[src/rtl/exec_hazard_ctrl_if.sv]
// Hazard-control bundle between the pipeline stage registers and exec_hazard_ctrl.
// master = pipeline side (drives hazard inputs), slave = controller side.
interface exec_hazard_ctrl_if #(
    parameter int CNT_W = 32
);
    logic [4:0]       id_rs1_addr;
    logic [4:0]       id_rs2_addr;
    logic             id_use_rs1;
    logic             id_use_rs2;
    logic [4:0]       ex_rd_addr;
    logic             ex_w_enable;
    logic             ex_is_load;
    logic             ex_redirect;
    logic [31:0]      ex_redirect_pc;
    logic             mem_busy;

    logic             pc_stall;
    logic             fd_stall;
    logic             de_bubble;
    logic             fd_flush;
    logic             de_flush;
    logic             em_hold;
    logic             pc_redirect_valid;
    logic [31:0]      pc_redirect_pc;
    logic [1:0]       ctrl_state;
    logic [CNT_W-1:0] perf_stall_cnt;
    logic [CNT_W-1:0] perf_flush_cnt;

    modport master (
        output id_rs1_addr, id_rs2_addr, id_use_rs1, id_use_rs2,
        output ex_rd_addr, ex_w_enable, ex_is_load, ex_redirect, ex_redirect_pc,
        output mem_busy,
        input  pc_stall, fd_stall, de_bubble, fd_flush, de_flush, em_hold,
        input  pc_redirect_valid, pc_redirect_pc, ctrl_state,
        input  perf_stall_cnt, perf_flush_cnt
    );

    modport slave (
        input  id_rs1_addr, id_rs2_addr, id_use_rs1, id_use_rs2,
        input  ex_rd_addr, ex_w_enable, ex_is_load, ex_redirect, ex_redirect_pc,
        input  mem_busy,
        output pc_stall, fd_stall, de_bubble, fd_flush, de_flush, em_hold,
        output pc_redirect_valid, pc_redirect_pc, ctrl_state,
        output perf_stall_cnt, perf_flush_cnt
    );
endinterface

[src/rtl/exec_hazard_ctrl.sv]
// Purpose: stall/bubble/flush/redirect sequencing around execute; perf counters under EXEC_HAZARD_PERF_EN.
// Latency: stall/flush controls 0 cycles (combinational); redirect PC valid 1 cycle after ex_redirect.
// Backpressure: mem_busy freezes the whole pipe (pc/fd stall + em_hold) and pauses the redirect window.
module exec_hazard_ctrl #(
    parameter int NUM_FLUSH_CYC = 2,
    parameter int CNT_W         = 32
) (
    input  logic clk,
    input  logic rstd,
    exec_hazard_ctrl_if.slave hz_if
);
    typedef enum logic [1:0] {
        RUN      = 2'd0,
        LU_STALL = 2'd1,
        REDIRECT = 2'd2,
        MEM_WAIT = 2'd3
    } state_t;

    state_t      r_state;
    state_t      w_state_nxt;
    logic [3:0]  r_flush_cnt;
    logic [3:0]  w_flush_cnt_nxt;
    logic [31:0] r_redirect_pc;
    logic        w_load_pc;
    logic        w_lu;
    logic        w_pc_stall;
    logic        w_fd_stall;
    logic        w_de_bubble;
    logic        w_fd_flush;
    logic        w_de_flush;
    logic        w_em_hold;
    logic        w_redirect_vld;

    always_comb begin
        w_lu = hz_if.ex_is_load && hz_if.ex_w_enable && (hz_if.ex_rd_addr != 5'd0) &&
               ((hz_if.id_use_rs1 && (hz_if.id_rs1_addr == hz_if.ex_rd_addr)) ||
                (hz_if.id_use_rs2 && (hz_if.id_rs2_addr == hz_if.ex_rd_addr)));
    end

    always_comb begin
        w_state_nxt     = r_state;
        w_flush_cnt_nxt = r_flush_cnt;
        w_load_pc       = 1'b0;
        w_pc_stall      = 1'b0;
        w_fd_stall      = 1'b0;
        w_de_bubble     = 1'b0;
        w_fd_flush      = 1'b0;
        w_de_flush      = 1'b0;
        w_em_hold       = 1'b0;
        w_redirect_vld  = 1'b0;
        case (r_state)
            RUN: begin
                if (hz_if.mem_busy) begin
                    w_pc_stall  = 1'b1;
                    w_fd_stall  = 1'b1;
                    w_em_hold   = 1'b1;
                    w_state_nxt = MEM_WAIT;
                end else if (hz_if.ex_redirect) begin
                    w_fd_flush      = 1'b1;
                    w_de_flush      = 1'b1;
                    w_load_pc       = 1'b1;
                    w_flush_cnt_nxt = 4'(NUM_FLUSH_CYC);
                    w_state_nxt     = REDIRECT;
                end else if (w_lu) begin
                    w_pc_stall  = 1'b1;
                    w_fd_stall  = 1'b1;
                    w_de_bubble = 1'b1;
                    w_state_nxt = LU_STALL;
                end
            end
            LU_STALL: begin
                // Bubble sits in execute, so neither load-use nor redirect can be live here.
                if (hz_if.mem_busy) begin
                    w_pc_stall  = 1'b1;
                    w_fd_stall  = 1'b1;
                    w_em_hold   = 1'b1;
                    w_state_nxt = MEM_WAIT;
                end else begin
                    w_state_nxt = RUN;
                end
            end
            REDIRECT: begin
                w_redirect_vld = 1'b1;
                w_fd_flush     = 1'b1;
                if (hz_if.mem_busy) begin
                    w_em_hold = 1'b1;
                end else if (r_flush_cnt <= 4'd1) begin
                    w_state_nxt = RUN;
                end else begin
                    w_flush_cnt_nxt = r_flush_cnt - 4'd1;
                end
            end
            MEM_WAIT: begin
                if (hz_if.mem_busy) begin
                    w_pc_stall = 1'b1;
                    w_fd_stall = 1'b1;
                    w_em_hold  = 1'b1;
                end else begin
                    w_state_nxt = RUN;
                end
            end
            default: w_state_nxt = RUN;
        endcase
    end

    always_ff @(posedge clk or posedge rstd) begin
        if (rstd) begin
            r_state       <= RUN;
            r_flush_cnt   <= 4'd0;
            r_redirect_pc <= 32'd0;
        end else begin
            r_state     <= w_state_nxt;
            r_flush_cnt <= w_flush_cnt_nxt;
            if (w_load_pc) begin
                r_redirect_pc <= hz_if.ex_redirect_pc;
            end
        end
    end

    // Combinational controls are masked so nothing leaks out while reset is held.
    assign hz_if.pc_stall          = w_pc_stall     & ~rstd;
    assign hz_if.fd_stall          = w_fd_stall     & ~rstd;
    assign hz_if.de_bubble         = w_de_bubble    & ~rstd;
    assign hz_if.fd_flush          = w_fd_flush     & ~rstd;
    assign hz_if.de_flush          = w_de_flush     & ~rstd;
    assign hz_if.em_hold           = w_em_hold      & ~rstd;
    assign hz_if.pc_redirect_valid = w_redirect_vld & ~rstd;
    assign hz_if.pc_redirect_pc    = r_redirect_pc;
    assign hz_if.ctrl_state        = r_state;

`ifdef EXEC_HAZARD_PERF_EN
    logic [CNT_W-1:0] r_perf_stall_cnt;
    logic [CNT_W-1:0] r_perf_flush_cnt;

    always_ff @(posedge clk or posedge rstd) begin
        if (rstd) begin
            r_perf_stall_cnt <= '0;
            r_perf_flush_cnt <= '0;
        end else begin
            if (w_pc_stall) begin
                r_perf_stall_cnt <= r_perf_stall_cnt + 1'b1;
            end
            if ((r_state == RUN) && (w_state_nxt == REDIRECT)) begin
                r_perf_flush_cnt <= r_perf_flush_cnt + 1'b1;
            end
        end
    end

    assign hz_if.perf_stall_cnt = r_perf_stall_cnt;
    assign hz_if.perf_flush_cnt = r_perf_flush_cnt;
`else
    assign hz_if.perf_stall_cnt = {CNT_W{1'b0}};
    assign hz_if.perf_flush_cnt = {CNT_W{1'b0}};
`endif
endmodule

[src/flat_wrapper.sv]
// flat-port wrapper written by rule: the top's interface ports become plain ports
module exec_hazard_ctrl_flat 
#(
    parameter int NUM_FLUSH_CYC = 2,
    parameter int CNT_W         = 32
)
  (clk, rstd, hz_if_id_rs1_addr, hz_if_id_rs2_addr, hz_if_id_use_rs1, hz_if_id_use_rs2, hz_if_ex_rd_addr, hz_if_ex_w_enable, hz_if_ex_is_load, hz_if_ex_redirect, hz_if_ex_redirect_pc, hz_if_mem_busy, hz_if_pc_stall, hz_if_fd_stall, hz_if_de_bubble, hz_if_fd_flush, hz_if_de_flush, hz_if_em_hold, hz_if_pc_redirect_valid, hz_if_pc_redirect_pc, hz_if_ctrl_state, hz_if_perf_stall_cnt, hz_if_perf_flush_cnt);
  exec_hazard_ctrl_if #(.CNT_W(CNT_W)) hz_if_i ();
  input  logic clk;
  input  logic rstd;
  input wire logic [$bits(hz_if_i.id_rs1_addr)-1:0] hz_if_id_rs1_addr;
  input wire logic [$bits(hz_if_i.id_rs2_addr)-1:0] hz_if_id_rs2_addr;
  input wire logic [$bits(hz_if_i.id_use_rs1)-1:0] hz_if_id_use_rs1;
  input wire logic [$bits(hz_if_i.id_use_rs2)-1:0] hz_if_id_use_rs2;
  input wire logic [$bits(hz_if_i.ex_rd_addr)-1:0] hz_if_ex_rd_addr;
  input wire logic [$bits(hz_if_i.ex_w_enable)-1:0] hz_if_ex_w_enable;
  input wire logic [$bits(hz_if_i.ex_is_load)-1:0] hz_if_ex_is_load;
  input wire logic [$bits(hz_if_i.ex_redirect)-1:0] hz_if_ex_redirect;
  input wire logic [$bits(hz_if_i.ex_redirect_pc)-1:0] hz_if_ex_redirect_pc;
  input wire logic [$bits(hz_if_i.mem_busy)-1:0] hz_if_mem_busy;
  output wire logic [$bits(hz_if_i.pc_stall)-1:0] hz_if_pc_stall;
  output wire logic [$bits(hz_if_i.fd_stall)-1:0] hz_if_fd_stall;
  output wire logic [$bits(hz_if_i.de_bubble)-1:0] hz_if_de_bubble;
  output wire logic [$bits(hz_if_i.fd_flush)-1:0] hz_if_fd_flush;
  output wire logic [$bits(hz_if_i.de_flush)-1:0] hz_if_de_flush;
  output wire logic [$bits(hz_if_i.em_hold)-1:0] hz_if_em_hold;
  output wire logic [$bits(hz_if_i.pc_redirect_valid)-1:0] hz_if_pc_redirect_valid;
  output wire logic [$bits(hz_if_i.pc_redirect_pc)-1:0] hz_if_pc_redirect_pc;
  output wire logic [$bits(hz_if_i.ctrl_state)-1:0] hz_if_ctrl_state;
  output wire logic [$bits(hz_if_i.perf_stall_cnt)-1:0] hz_if_perf_stall_cnt;
  output wire logic [$bits(hz_if_i.perf_flush_cnt)-1:0] hz_if_perf_flush_cnt;
  assign hz_if_i.id_rs1_addr = hz_if_id_rs1_addr;
  assign hz_if_i.id_rs2_addr = hz_if_id_rs2_addr;
  assign hz_if_i.id_use_rs1 = hz_if_id_use_rs1;
  assign hz_if_i.id_use_rs2 = hz_if_id_use_rs2;
  assign hz_if_i.ex_rd_addr = hz_if_ex_rd_addr;
  assign hz_if_i.ex_w_enable = hz_if_ex_w_enable;
  assign hz_if_i.ex_is_load = hz_if_ex_is_load;
  assign hz_if_i.ex_redirect = hz_if_ex_redirect;
  assign hz_if_i.ex_redirect_pc = hz_if_ex_redirect_pc;
  assign hz_if_i.mem_busy = hz_if_mem_busy;
  assign hz_if_pc_stall = hz_if_i.pc_stall;
  assign hz_if_fd_stall = hz_if_i.fd_stall;
  assign hz_if_de_bubble = hz_if_i.de_bubble;
  assign hz_if_fd_flush = hz_if_i.fd_flush;
  assign hz_if_de_flush = hz_if_i.de_flush;
  assign hz_if_em_hold = hz_if_i.em_hold;
  assign hz_if_pc_redirect_valid = hz_if_i.pc_redirect_valid;
  assign hz_if_pc_redirect_pc = hz_if_i.pc_redirect_pc;
  assign hz_if_ctrl_state = hz_if_i.ctrl_state;
  assign hz_if_perf_stall_cnt = hz_if_i.perf_stall_cnt;
  assign hz_if_perf_flush_cnt = hz_if_i.perf_flush_cnt;
  exec_hazard_ctrl #(.NUM_FLUSH_CYC(NUM_FLUSH_CYC), .CNT_W(CNT_W)) u_core (.clk(clk), .rstd(rstd), .hz_if(hz_if_i));
endmodule
[config.mk]
export PLATFORM = ihp-sg13g2
export DESIGN_NAME = exec_hazard_ctrl_flat
export DESIGN_NICKNAME = d
export VERILOG_FILES = /design/src/rtl/exec_hazard_ctrl_if.sv /design/src/rtl/exec_hazard_ctrl.sv /design/src/flat_wrapper.sv
export SDC_FILE = /design/constraint.sdc
export NUM_CORES = 1
export LEC_CHECK = 0
export BUFFER_PORTS_ARGS = -buffer_cell sg13g2_buf_2
export CORE_MARGIN = 20
export CORE_UTILIZATION = 47
export CTS_CLUSTER_SIZE = 5
export DETAILED_ROUTE_END_ITERATION = 8
export HOLD_SLACK_MARGIN = 0.06
export PLACE_DENSITY = 0.95
export SLEW_MARGIN = 20
export SYNTH_ARGS = -nofsm -noshare
export SYNTH_HDL_FRONTEND = slang
export SYNTH_SLANG_ARGS = --single-unit
[constraint.sdc]
create_clock -name clk -period 2 [get_ports clk]
set_input_delay 0.1 -clock clk [delete_from_list [all_inputs] [get_ports clk]]
set_output_delay 0.1 -clock clk [all_outputs]
set_load 0.02 [all_outputs]
## Word level (Yosys, flattened, before mapping)

Cells that the tools add are included.

| cells by class | value |
|---|---|
| add/sub/neg operators | 1 |
| order comparisons | 1 |
| eq/ne operators | 12 |
| mux-type cells | 26 |
| bitwise operators | 7 |
| reduce and logical (&&, ||, !) cells | 13 |

Operators with widths:

| cell | count |
|---|---|
| 4-bit 2-to-1 mux | 4 |
| 2-bit 2-to-1 mux | 7 |
| 1-bit 2-to-1 mux | 11 |
| 5-bit equality test | 2 |
| 2-bit inequality test (second input constant) | 5 |
| 2-bit case mux with 4 select lines | 1 |
| 4-bit case mux with 2 select lines | 1 |
| 1-bit AND | 6 |
| 1-bit logical AND | 5 |
| 5-bit AND reduction | 1 |
| 5-bit nonzero test | 1 |
| 2-bit equality test (second input constant) | 2 |
| 4-bit by 1-bit less-or-equal comparator with 1-bit output (second input constant) | 1 |
| 4-bit by 3-bit inequality test with 1-bit output (second input constant) | 1 |
| 1-bit case mux with 2 select lines | 2 |
| 4-bit AND reduction | 1 |
| 4-bit OR reduction | 1 |
| 4-bit by 1-bit subtractor with 4-bit output (second input constant) | 1 |
| 2-bit by 1-bit equality test with 1-bit output (second input constant) | 1 |
| 2-bit zero test | 1 |
| 2-bit by 1-bit inequality test with 1-bit output (second input constant) | 1 |
| 2-bit nonzero test | 1 |
| 2-bit OR reduction | 1 |
| 1-bit logical OR | 1 |
| 1-bit NOT | 1 |

| word-level totals | value |
|---|---|
| flip-flop bits (word level) | 38 |
| input port bits | 55 |
| word-level logic and storage cells | 63 |

## Depth between registers and ports, before layout

Gate-level depths: netlist of run 1.

| logic depth | value |
|---|---|
| word-level depth | 9 |
| mapped depth | 5 |
| mapped depth without buffers | 4 |

## Worst setup path before layout of run 1

No wires, ideal clock.

| path | value |
|---|---|
| kind | input to output |
| start | in hz_if_id_rs2_addr[0] |
| end | out hz_if_pc_stall |
| arrival time | 0.879 ns |
| data required time | 1.900 ns |
| slack | 1.021 ns |
| cell stages on the path | 5 |
| cell sequence | xor2_1 > nor4_1 > a22oi_1 > o21ai_1 > buf_1 |

| between the ends | value |
|---|---|
| longest elaborated chain between the ends | 9 |

Ends and longest elaborated chain:

| item | RTL line | source |
|---|---|---|
| from (decl) | flat_wrapper.sv:12 | `input wire logic [$bits(hz_if_i.id_rs2_addr)-1:0] hz_if_id_rs2_addr;` |
| 5-bit equality test | exec_hazard_ctrl.sv:37 | `(hz_if.id_use_rs2 && (hz_if.id_rs2_addr == hz_if.ex_rd_addr)));` |
| 1-bit logical AND | exec_hazard_ctrl.sv:37 |  |
| 1-bit logical OR | exec_hazard_ctrl.sv:36 | `((hz_if.id_use_rs1 && (hz_if.id_rs1_addr == hz_if.ex_rd_addr)) \|\|` |
| 1-bit logical AND | exec_hazard_ctrl.sv:35 | `w_lu = hz_if.ex_is_load && hz_if.ex_w_enable && (hz_if.ex_rd_addr != 5'd0) &&` |
| 1-bit 2-to-1 mux (3 in series) | -- |  |
| 1-bit case mux with 2 select lines | -- |  |
| 1-bit AND | -- |  |
| to (decl) | flat_wrapper.sv:21 | `output wire logic [$bits(hz_if_i.pc_stall)-1:0] hz_if_pc_stall;` |

No other way between the ends.

## Final worst setup path of run 1

| path | value |
|---|---|
| start | reg u_core.r_state[0] (netlist: u_core.hz_if.ctrl_state[0]) |
| end | reg u_core.r_redirect_pc[30] (netlist: u_core.hz_if.pc_redirect_pc[30]) |

| between the ends | value |
|---|---|
| longest elaborated chain between the ends | 2 |

Ends and longest elaborated chain:

| item | RTL line | source |
|---|---|---|
| from (decl) | exec_hazard_ctrl.sv:19 | `state_t r_state;` |
| from (signal assigned) | exec_hazard_ctrl.sv:112 | `r_state <= w_state_nxt;` |
| 2-bit zero test | exec_hazard_ctrl.sv:51 | `case (r_state)` |
| 1-bit 2-to-1 mux | exec_hazard_ctrl.sv:51 |  |
| to (signal assigned) | exec_hazard_ctrl.sv:115 | `r_redirect_pc <= hz_if.ex_redirect_pc;` |
| to (decl) | exec_hazard_ctrl.sv:23 | `logic [31:0] r_redirect_pc;` |

No other way between the ends.
A chain may end at the register's enable or synchronous reset.

==> summary.md, run 1 <==
| Metric | Value |
|---|---|
| Static leakage | `~190 nW` |
| Cell Chain, Critical Path | `nor2_2, nand3b_1, buf_1, buf_1, mux2_1` |
| Post-DP HPWL | `7.72 mm` |
| Die Width | `128 µm` |
| Most common cell after layout, fill and taps aside | `buf_2` |
| Cell count after synthesis | `198` |
| Psw | `0.819 mW` |
| Max stage delay cell, worst path | `dfrbpq_1` |
| Initial DRC count | `between 100 and 150` |
| Total Routing Usage GR | `0.0719` |
| Int Pwr | `between 2 and 2.5 mW` |
| Final ANT Viol Nets | `0` |
| Global Route Metal2 Usage | `0.178` |
| H-tree depth | `3` |
| Post-DR wirelength/cell | `29.4 µm` |
| Clk root buf | `buf_4` |
| Crit path kind | `flop to flop` |
| Achievable Freq | `between 700 and 800 MHz` |
| Drt pass-1 iters | `4` |
| Reg power frac | `0.558` |
| Row count | `22` |
| Synthesized cell area | `between 0.003 and 0.004 mm²` |
| Total core area | `0.00730 mm²` |
| # nets final | `377` |
| Via count | `1508` |
| Slew @ Worst Pin | `0.235 ns` |
| Critical Path RT | `between 2 and 2.5 ns` |
| Clock power frac | `0.114` |
| Clock sink count | `38` |
| Routability congestion estimate | `0.621` |
| IO buf count | `95` |
| CTS Buf Count | `9` |
| Fraction of layout cells with a size suffix above 1 | `0.326` |
| Comb power frac | `0.328` |
| Cell Pwr Density | `613 mW/mm²` |
| Pins Over Slew Limit | `0` |
| Synthesis Warnings | `1` |
| Area added between synthesis and finish | `30.8%` |
| First-pass GRT wire length | `12.2 mm` |
| ANT cells | `0` |
| Critical Path AT | `about 1.4 ns` |
| I/O pins | `160` |
| Die Span Y | `between 100 and 150 µm` |
| Post-cts sizing count | `0` |
| Outcome | `completed` |
| Max-slew headroom | `0.906` |
| Max-Cap Viols | `0` |
| Worst Setup Slack, final | `0.710 ns` |
| Setup violations, final | `0` |
| RSZ-0062 raised after global routing | `false` |
| Via-to-Cell Ratio | `4.68` |
| Reg clk slew, reported paths | `0.04 ns` |
| Metal3 GRT Util | `0.117` |
| Initial antenna violation count | `0` |
| Crit end category | `flop` |
| Post-place setup slack | `~0.72 ns` |
| Vias in the first global route | `1607` |
| Gr busiest metal | `Metal2` |
| Synth Register Bits | `38` |
| Syn Area/Cell | `18.6 µm²` |
| Min Tclk post-route | `roughly 1.3 ns` |
| Clock skew | `0.00593 ns` |
| Class of the worst hold path | `input port to flop` |
| Peak VDD IR | `about 4 mV` |
| Startpoint Class | `flop` |
| Initial Utilization | `0.503` |
| Final TNS setup | `0 ns` |
| CTS tree | `done` |
| Layout fillers | `335` |
| TAP cells | `0` |
| Metal4 Use GR | `0` |
| Overflow after GRT | `0` |
| Skew-Pair Late Insertion Delay | `0.22 ns` |
| CP dominant cell by count | `buf_1` |
| Total Wirelength | `roughly 9.5 mm` |
| Largest net degree at the start of global routing | `9` |
| Area of the die | `0.0165 mm²` |
| Maximum clock insertion buffer count | `2` |
| Max-fanout violation count | `0` |
| Number of library cell types mapped by synthesis | `26` |
| Number of remaining DRC errors | `0` |
| Net Sw Frac | `0.278` |
| Fin. Hold Viols | `0` |
| Critical Path Fanout Max | `8` |
| Fin crit share | `0.645` |
| Sequential share of the synthesized area | `0.507` |
| Most frequent cells in the layout | `95 x buf_2, 64 x tielo, 38 x dfrbpq_1` |
| Largest stage delay on the critical path | `0.23 ns` |
## cells by family (layout without fill, tap and decap cells)
family	Yosys count	after routing	synth area share
simple gates	31	31	0.0820
other cells	1	64	0.00198
mux	33	33	0.163
buf+inv	74	135	0.177
compound gates	11	11	0.0301
flops	38	38	0.507
xor+xnor	10	10	0.0395
## worst max-delay path: cells and delay by family, from the launching register on
kind / cells / cell delay [ns]
AND/OR/NAND/NOR: 2 / 0.31
multiplexers: 1 / 0.19
buffers and inverters: 2 / 0.44
flip-flops: 1 / 0.23
## sequential cells by signal, indices dropped and copies added, names as in the netlist
register and flops:
u_core.hz_if.pc_redirect_pc 32, u_core.hz_if.ctrl_state 2, u_core.r_flush_cnt 4
## per-layer routing
| layer | up-vias | part of all wire | routed length (µm) |
|---|---|---|---|
| Metal1 | 815 | - | - |
| Metal2 | 678 | 0.57 | 5350 |
| Metal3 | 15 | 0.43 | 4030 |
| Metal4 | 0 | 0.0076 | 72 |
| Metal5 | - | 0 | 0 |
## area by class of cell
class	instances	area, µm²	area share
clock buffers	9	131	0.0272
clock inverters	2	10.9	0.00227
inverters	5	27.2	0.00566
multi-input cells	85	1160	0.241
flip-flops and latches	38	1860	0.387
tie cells	64	464	0.0967
repair buffers	119	1150	0.240
## power by group through the flow
stage | clock network [mW] | registers [mW] | logic, mW
after floorplan | 0 | 1.82 | 0.424
after CTS | 0.338 | 1.65 | 0.945
after global placement | 0 | 1.64 | 0.924
final | 0.335 | 1.65 | 0.967
after global routing | 0.366 | 1.67 | 1.03
after detailed placement | 0 | 1.65 | 0.948
## what timing repair did
| item | CTS | global route |
|---|---|---|
| hold buffers | 0 | 13 |
| setup buffers | 0 | 0 |
| hold endpoints to repair | 0 | 13 |
| endpoints found under the setup margin | 0 | 0 |
## path summary, 6_finish.rpt
path | slack [ns] | startpoint | cells past startpoint | to
min | 0.07 | hz_if_ex_redirect_pc[16] | 2 | u_core.hz_if.pc_redirect_pc[16]
max reg2reg | 0.71 | u_core.hz_if.ctrl_state[0] | 5 | u_core.hz_if.pc_redirect_pc[30]
max | 0.71 | u_core.hz_if.ctrl_state[0] | 5 | u_core.hz_if.pc_redirect_pc[30]
max in group asynchronous | 1.20 | rstd | 4 | u_core.hz_if.pc_redirect_pc[20]
min in group asynchronous | 0.27 | rstd | 2 | u_core.r_flush_cnt[1]
min reg2reg | 0.29 | u_core.r_flush_cnt[3] | 1 | u_core.r_flush_cnt[3]
## Yosys cell counts
library cell,n,area (µm²)
a21o_1,2,25.4
a21oi_1,2,18.1
a22oi_1,2,21.7
and2_1,2,18.1
and3_1,1,12.7
buf_1,65,472
buf_16,3,136
buf_4,1,14.5
dfrbpq_1,38,1860
inv_1,5,27.2
mux2_1,33,599
nand2_1,3,21.8
nand2b_1,4,36.3
nand3_1,2,18.1
nand3b_1,3,38.1
nand4_1,1,10.9
nor2_1,5,36.3
nor2_2,1,10.9
nor3_1,3,27.2
nor4_1,4,43.5
o21ai_1,5,45.4
or3_1,1,12.7
or4_1,1,14.5
tielo,1,7.26
xnor2_1,2,29.0
xor2_1,8,116
## through the flow
step	total power, mW	utilization	cells	instance area (µm²)	hold WS, ns
after floorplan	2.24	-	261	4130	0.196
after global placement	2.57	0.609	298	4450	0.277
after detailed placement	2.60	0.609	298	4450	0.283
after CTS	2.93	0.629	309	4590	0.0634
after global routing	3.07	0.658	322	4800	0.0603
final	2.95	0.658	322	4800	0.0672
(Power assumes the default switching activity.)
==> run 2, diff against run 1 <==
- CORE_UTILIZATION: 47 -> 43
- PLACE_DENSITY: 0.95 -> 0.89
- clock period: 2 -> 1.2 ns (I/O delays scaled with it)
==> run 2 against run 1 <==
Compared with the run above:
- wire length increased by 11%
- critical path type is now flop to output port
- non-clock buffer count up 26
- clock skew shrank 0.0010 ns
==> summary.md, run 2 (same netlist as run 1, synthesis figures left out) <==
| Metric | Value |
|---|---|
| DR WL Metal4 | `between 150 and 200 µm` |
| Max-fanout violation count | `0` |
| # nets final | `a little over 400` |
| Clock skew | `0.00491 ns` |
| Drt pass-1 iters | `4` |
| Metal3 wire length | `roughly 4.4 mm` |
| CP top delay family | `buffers and inverters` |
| Total Wirelength | `10.5 mm` |
| Post-route cell area | `around 0.0052 mm²` |
| Fin crit share | `0.974` |
| Worst Setup Slack, final | `approximately 0.031 ns` |
| Number of remaining DRC errors | `0` |
| Area of the die | `0.0175 mm²` |
| Hold path start | `hz_if_mem_busy` |
| Clock sink count | `38` |
| Critical Path RT | `between 1 and 1.5 ns` |
| Setup violations, final | `0` |
| Post-place setup slack | `0.144 ns` |
| Initial DRC count | `85` |
| Post-DR wirelength/cell | `~30 µm` |
| Initial Utilization | `0.459` |
| Most frequent cells in the layout | `97 x buf_2, 64 x tielo, 37 x dfrbpq_1` |
| Cell Chain, Critical Path | `nor2_2, nand3b_1, buf_4, buf_1, a21oi_1, buf_2` |
| Skew-Pair Late Insertion Delay | `0.22 ns` |
| Maximum clock insertion buffer count | `2` |
| Max-Cap Viols | `0` |
| Vias in the first global route | `1845` |
| Initial antenna violation count | `0` |
| Class of the worst hold path | `input port to flop` |
| Crit path kind | `flop to output port` |
| CTS Buf Count | `9` |
| Reg clk slew, reported paths | `0.04 ns` |
| Pins Over Slew Limit | `0` |
| Total Routing Usage GR | `0.0795` |
| Fraction of layout cells with a size suffix above 1 | `0.313` |
| Via-to-Cell Ratio | `4.93` |
| Post-DP HPWL | `7.81 mm` |
| Crit end category | `output port` |
| Most common cell after layout, fill and taps aside | `buf_2` |
| Largest net degree at the start of global routing | `9` |
| Max stage delay cell, worst path | `dfrbpq_2` |
| Layout fillers | `351` |
| Max FFs per register | `32` |
| Peak VDD IR | `~5.8 mV` |
| Overflow after GRT | `0` |
| Routability congestion estimate | `around 0.63` |
| Total power | `between 5 and 6 mW` |
| Total core area | `0.00801 mm²` |
| Dpl cell area | `0.00448 mm²` |
| Max-slew headroom | `0.908` |
| Hold_ws | `roughly 0.11 ns` |
| I/O pins | `160` |
| Cell Pwr Density | `~970 mW/mm²` |
| IO buf count | `95` |
| Outcome | `completed` |
| Slew @ Worst Pin | `0.231 ns` |
| Top routing layer in use | `Metal4` |
| H-tree depth | `3` |
| Row count | `23` |
| Fin. Hold Viols | `0` |
| Die Width | `132 µm` |
| Critical Path AT | `about 1.1 ns` |
| Final TNS setup | `0 ns` |
| First-pass GRT wire length | `14.7 mm` |
| Worst Path Buf+Inv | `3` |
| Die Span Y | `132 µm` |
| ANT cells | `0` |
| Min Tclk post-route | `approximately 1.2 ns` |
| Critical Path Fanout Max | `8` |
| Achievable Freq | `855 MHz` |
| Startpoint Class | `flop` |
| Via count | `1716` |
| Clk root buf | `buf_4` |
| Crit path launch | `u_core.hz_if.ctrl_state[0]` |
| Final ANT Viol Nets | `0` |
| TAP cells | `0` |
| Reg-to-Reg Start | `u_core.hz_if.ctrl_state[0]` |
| Area added between synthesis and finish | `41.2%` |
| Fin util | `0.647` |
| CTS tree | `done` |
| Fin cells | `348` |
| Inst Count DP | `300` |
| Largest stage delay on the critical path | `0.22 ns` |
| Static leakage | `226 nW` |
| WL Metal2 | `around 6 mm` |
==> run 2: cell count changes in the layout (fill, tap and decap cells not counted), sizes merged <==
cell / delta
dlygate4sd3: +20
buf: +6
==> run 2: metal layers <==
layer | global-route usage | vias up
Metal5 | 0 | -
Metal4 | 0 | 0
Metal3 | 0.113 | 40
Metal2 | 0.219 | 812
Metal1 | - | 864
==> run 2: path summary, 6_finish.rpt <==
kind / slack (ns) / depth (start not counted) / to
min: 0.11 / 4 / u_core.r_flush_cnt[2]
max reg2reg: 0.15 / 5 / u_core.hz_if.pc_redirect_pc[26]
max: 0.03 / 6 / hz_if_fd_flush
min reg2reg: 0.30 / 1 / u_core.r_flush_cnt[3]
max in group asynchronous: 0.65 / 4 / u_core.r_flush_cnt[1]
min in group asynchronous: 0.22 / 2 / u_core.r_flush_cnt[2]
==> run 2: worst min-delay path, delay by kind of cell <==
kind                   cells  cell delay (ns)
AOI/OAI and AO/OA          1             0.04
and+or+nand+nor            2             0.13
buffers and inverters      1             0.07
==> run 2: cell type report <==
type	count	area [µm²]	area share
sequential	38	1860	0.359
timing repair buffer	145	1530	0.296
multi-input combinational	85	1160	0.223
tie	64	464	0.0895
clock buffer	9	131	0.0252
inverter	5	27.2	0.00525
clock inverter	2	10.9	0.00210
==> run 2: where the power goes <==
group,total [mW],switching (mW),internal [mW]
clock,0.575,0.295,0.280
combinational,1.72,0.920,0.796
sequential,2.74,0.223,2.52
==> run 2: repair_timing <==
item	in CTS	in global routing
setup buffers	0	4
gates resized for setup	0	1
hold endpoints to repair	34	0
hold buffers	33	0
setup endpoints to repair	0	2
==> run 3, diff against run 2 <==
- CORE_UTILIZATION: 43 -> 47
- PLACE_DENSITY: 0.89 -> 0.95
- clock period: 1.2 -> 1.5 ns (I/O delays scaled with it)
==> run 3 against run 2 <==
Compared with the run above:
- global-route usage is 0.32 points higher
- final area is 0.59% lower
- largest cell class unchanged
- first-iteration DRC count increased by 29%
- critical path type is now input port to output port
- cell count shrank 0.86%
- largest power group unchanged
- count of clock-buffer cells in the layout unchanged
- via count down 4.0%
- die area fell by 6.0%
- register-to-register slack better by 0.17 ns
- utilization is 5.8 points higher
- clock skew barely moved
- sequential cell count unchanged
==> summary.md, run 3 (same netlist as run 1, synthesis figures left out) <==
| Metric | Value |
|---|---|
| Outcome | `completed` |
| Area added between synthesis and finish | `40.3%` |
| Row count | `22` |
| Total core area | `0.00730 mm²` |
| Fin cells | `345` |
| Die Width | `128 µm` |
| RSZ-0062 raised after global routing | `false` |
| Clock skew | `~0.0048 ns` |
| Routability congestion estimate | `around 0.62` |
| Most frequent cells in the layout | `97 x buf_2, 64 x tielo, 38 x dfrbpq_1` |
| # nets final | `400` |
| Max stage delay cell, worst path | `dlygate4sd3_1` |
| Initial Utilization | `0.503` |
| R2R setup slack | `0.32 ns` |
| Initial DRC count | `110` |
| Critical Path RT | `1.42 ns` |
| Drt pass-1 iters | `4` |
| Reg clk slew, reported paths | `roughly 0.04 ns` |
| Critical Path End | `hz_if_fd_flush` |
| Die Span Y | `128 µm` |
| H-tree depth | `3` |
| Max-fanout violation count | `0` |
| Achievable Freq | `between 700 and 800 MHz` |
| Setup bufs post-CTS | `0` |
| Critical Path AT | `1.22 ns` |
| IO buf count | `95` |
| Most common cell after layout, fill and taps aside | `buf_2` |
| Overflow after GRT | `0` |
| CP dominant cell by count | `buf_2` |
| Area of the die | `around 0.016 mm²` |
| Clock sink count | `38` |
| Fin. Hold Viols | `0` |
| Final TNS setup | `0 ns` |
| Post-DP HPWL | `between 7 and 8 mm` |
| Dpl cell area | `0.00448 mm²` |
| Clk root buf | `buf_4` |
| Peak VDD IR | `6.90 mV` |
| Class of the worst hold path | `input port to flop` |
| Fraction of layout cells with a size suffix above 1 | `0.310` |
| Cell Chain, Critical Path | `dlygate4sd3_1, buf_2, nor2_2, nand3b_1, buf_1, a21oi_1, buf_2` |
| RR Endpoint | `u_core.hz_if.pc_redirect_pc[17]` |
| Static leakage | `180 nW` |
| Largest net degree at the start of global routing | `9` |
| Via count | `1648` |
| Total power | `slightly below 4 mW` |
| Worst r2r path cells | `5` |
| Final ANT Viol Nets | `0` |
| Min Tclk post-route | `1.30 ns` |
| Startpoint Class | `input port` |
| Post-cts sizing count | `0` |
| Pins Over Slew Limit | `0` |
| Max-Cap Viols | `0` |
| Slew @ Worst Pin | `0.258 ns` |
| Crit path kind | `input port to output port` |
| Initial antenna violation count | `0` |
| Skew-Pair Late Insertion Delay | `0.22 ns` |
| CTS tree | `done` |
| Reg-to-Reg Start | `u_core.hz_if.ctrl_state[0]` |
| Total Wirelength | `10.1 mm` |
| Vias in the first global route | `1743` |
| Post-DR wirelength/cell | `29.3 µm` |
| Post-route cell area | `0.00516 mm²` |
| Number of remaining DRC errors | `0` |
| Max FFs per register | `32` |
| Hold buffers post-CTS | `33` |
| Inst Count DP | `~300` |
| CTS Buf Count | `9` |
| Crit path launch | `hz_if_mem_busy` |
| Fin crit share | `0.866` |
| Largest stage delay on the critical path | `between 0.3 and 0.4 ns` |
| Cell Pwr Density | `771 mW/mm²` |
| TAP cells | `0` |
| Setup violations, final | `0` |
| I/O pins | `160` |
| Crit end category | `output port` |
| Max-slew headroom | `0.897` |
| Maximum clock insertion buffer count | `2` |
| First-pass GRT wire length | `approximately 14 mm` |
| Via-to-Cell Ratio | `approximately 4.8` |
| ANT cells | `0` |
| Critical Path Fanout Max | `8` |
| Total Routing Usage GR | `0.0826` |
## run 3: changes by cell type in the layout (fill, tap and decap cells not counted), sizes merged
cell / delta
buf: -3
## run 3: worst min-delay path by stage
| stage | slack, ns | start | cells after the start | end |
|---|---|---|---|---|
| floorplan | 0.17 | hz_if_mem_busy | 2 | u_core.hz_if.ctrl_state[0] |
| global placement | 0.27 | hz_if_mem_busy | 3 | u_core.hz_if.ctrl_state[0] |
| detailed placement | 0.27 | hz_if_ex_redirect_pc[24] | 2 | u_core.hz_if.pc_redirect_pc[24] |
| CTS | 0.1 | hz_if_ex_redirect | 3 | u_core.r_flush_cnt[1] |
| global route | 0.12 | hz_if_ex_redirect | 3 | u_core.r_flush_cnt[1] |
| finish | 0.10 | hz_if_ex_redirect | 3 | u_core.r_flush_cnt[1] |
## run 3: final cells by class
class / count / area (µm²)
sequential: 38 / 1860
inverter: 5 / 27.2
multi-input combinational: 85 / 1160
timing repair buffer: 142 / 1510
tie: 64 / 464
clock buffer: 9 / 131
clock inverter: 2 / 10.9
fill: 301 / 2150
## run 3: metrics by stage
stage,hold slack [ns],util,setup slack [ns]
2_1_floorplan,0.171,-,0.550
3_3_place_gp,0.266,0.613,0.446
3_5_place_dp,0.268,0.613,0.350
4_1_cts,0.0990,0.706,0.206
5_1_grt,0.121,0.706,0.0849
6_report,0.104,0.706,0.200
## run 3: layer usage
metal   share of wire  wire length, µm  GRT usage
Metal3           0.40             4030      0.118
Metal4          0.033              334    0.00116
Metal2           0.57             5760      0.225
Metal5        0.00020                2          0
## run 3: critical path: cells and delay by family
kind | cells | cell delay [ns]
buffers and inverters | 4 | 0.80
and+or+nand+nor | 2 | 0.25
AOI/OAI and AO/OA | 1 | 0.10
## run 3: power by group
| part | internal [mW] | switching (mW) | total [mW] |
|---|---|---|---|
| clock network | 0.224 | 0.222 | 0.446 |
| registers | 2.02 | 0.178 | 2.19 |
| logic | 0.629 | 0.709 | 1.34 |
| total | 2.87 | 1.11 | 3.98 |
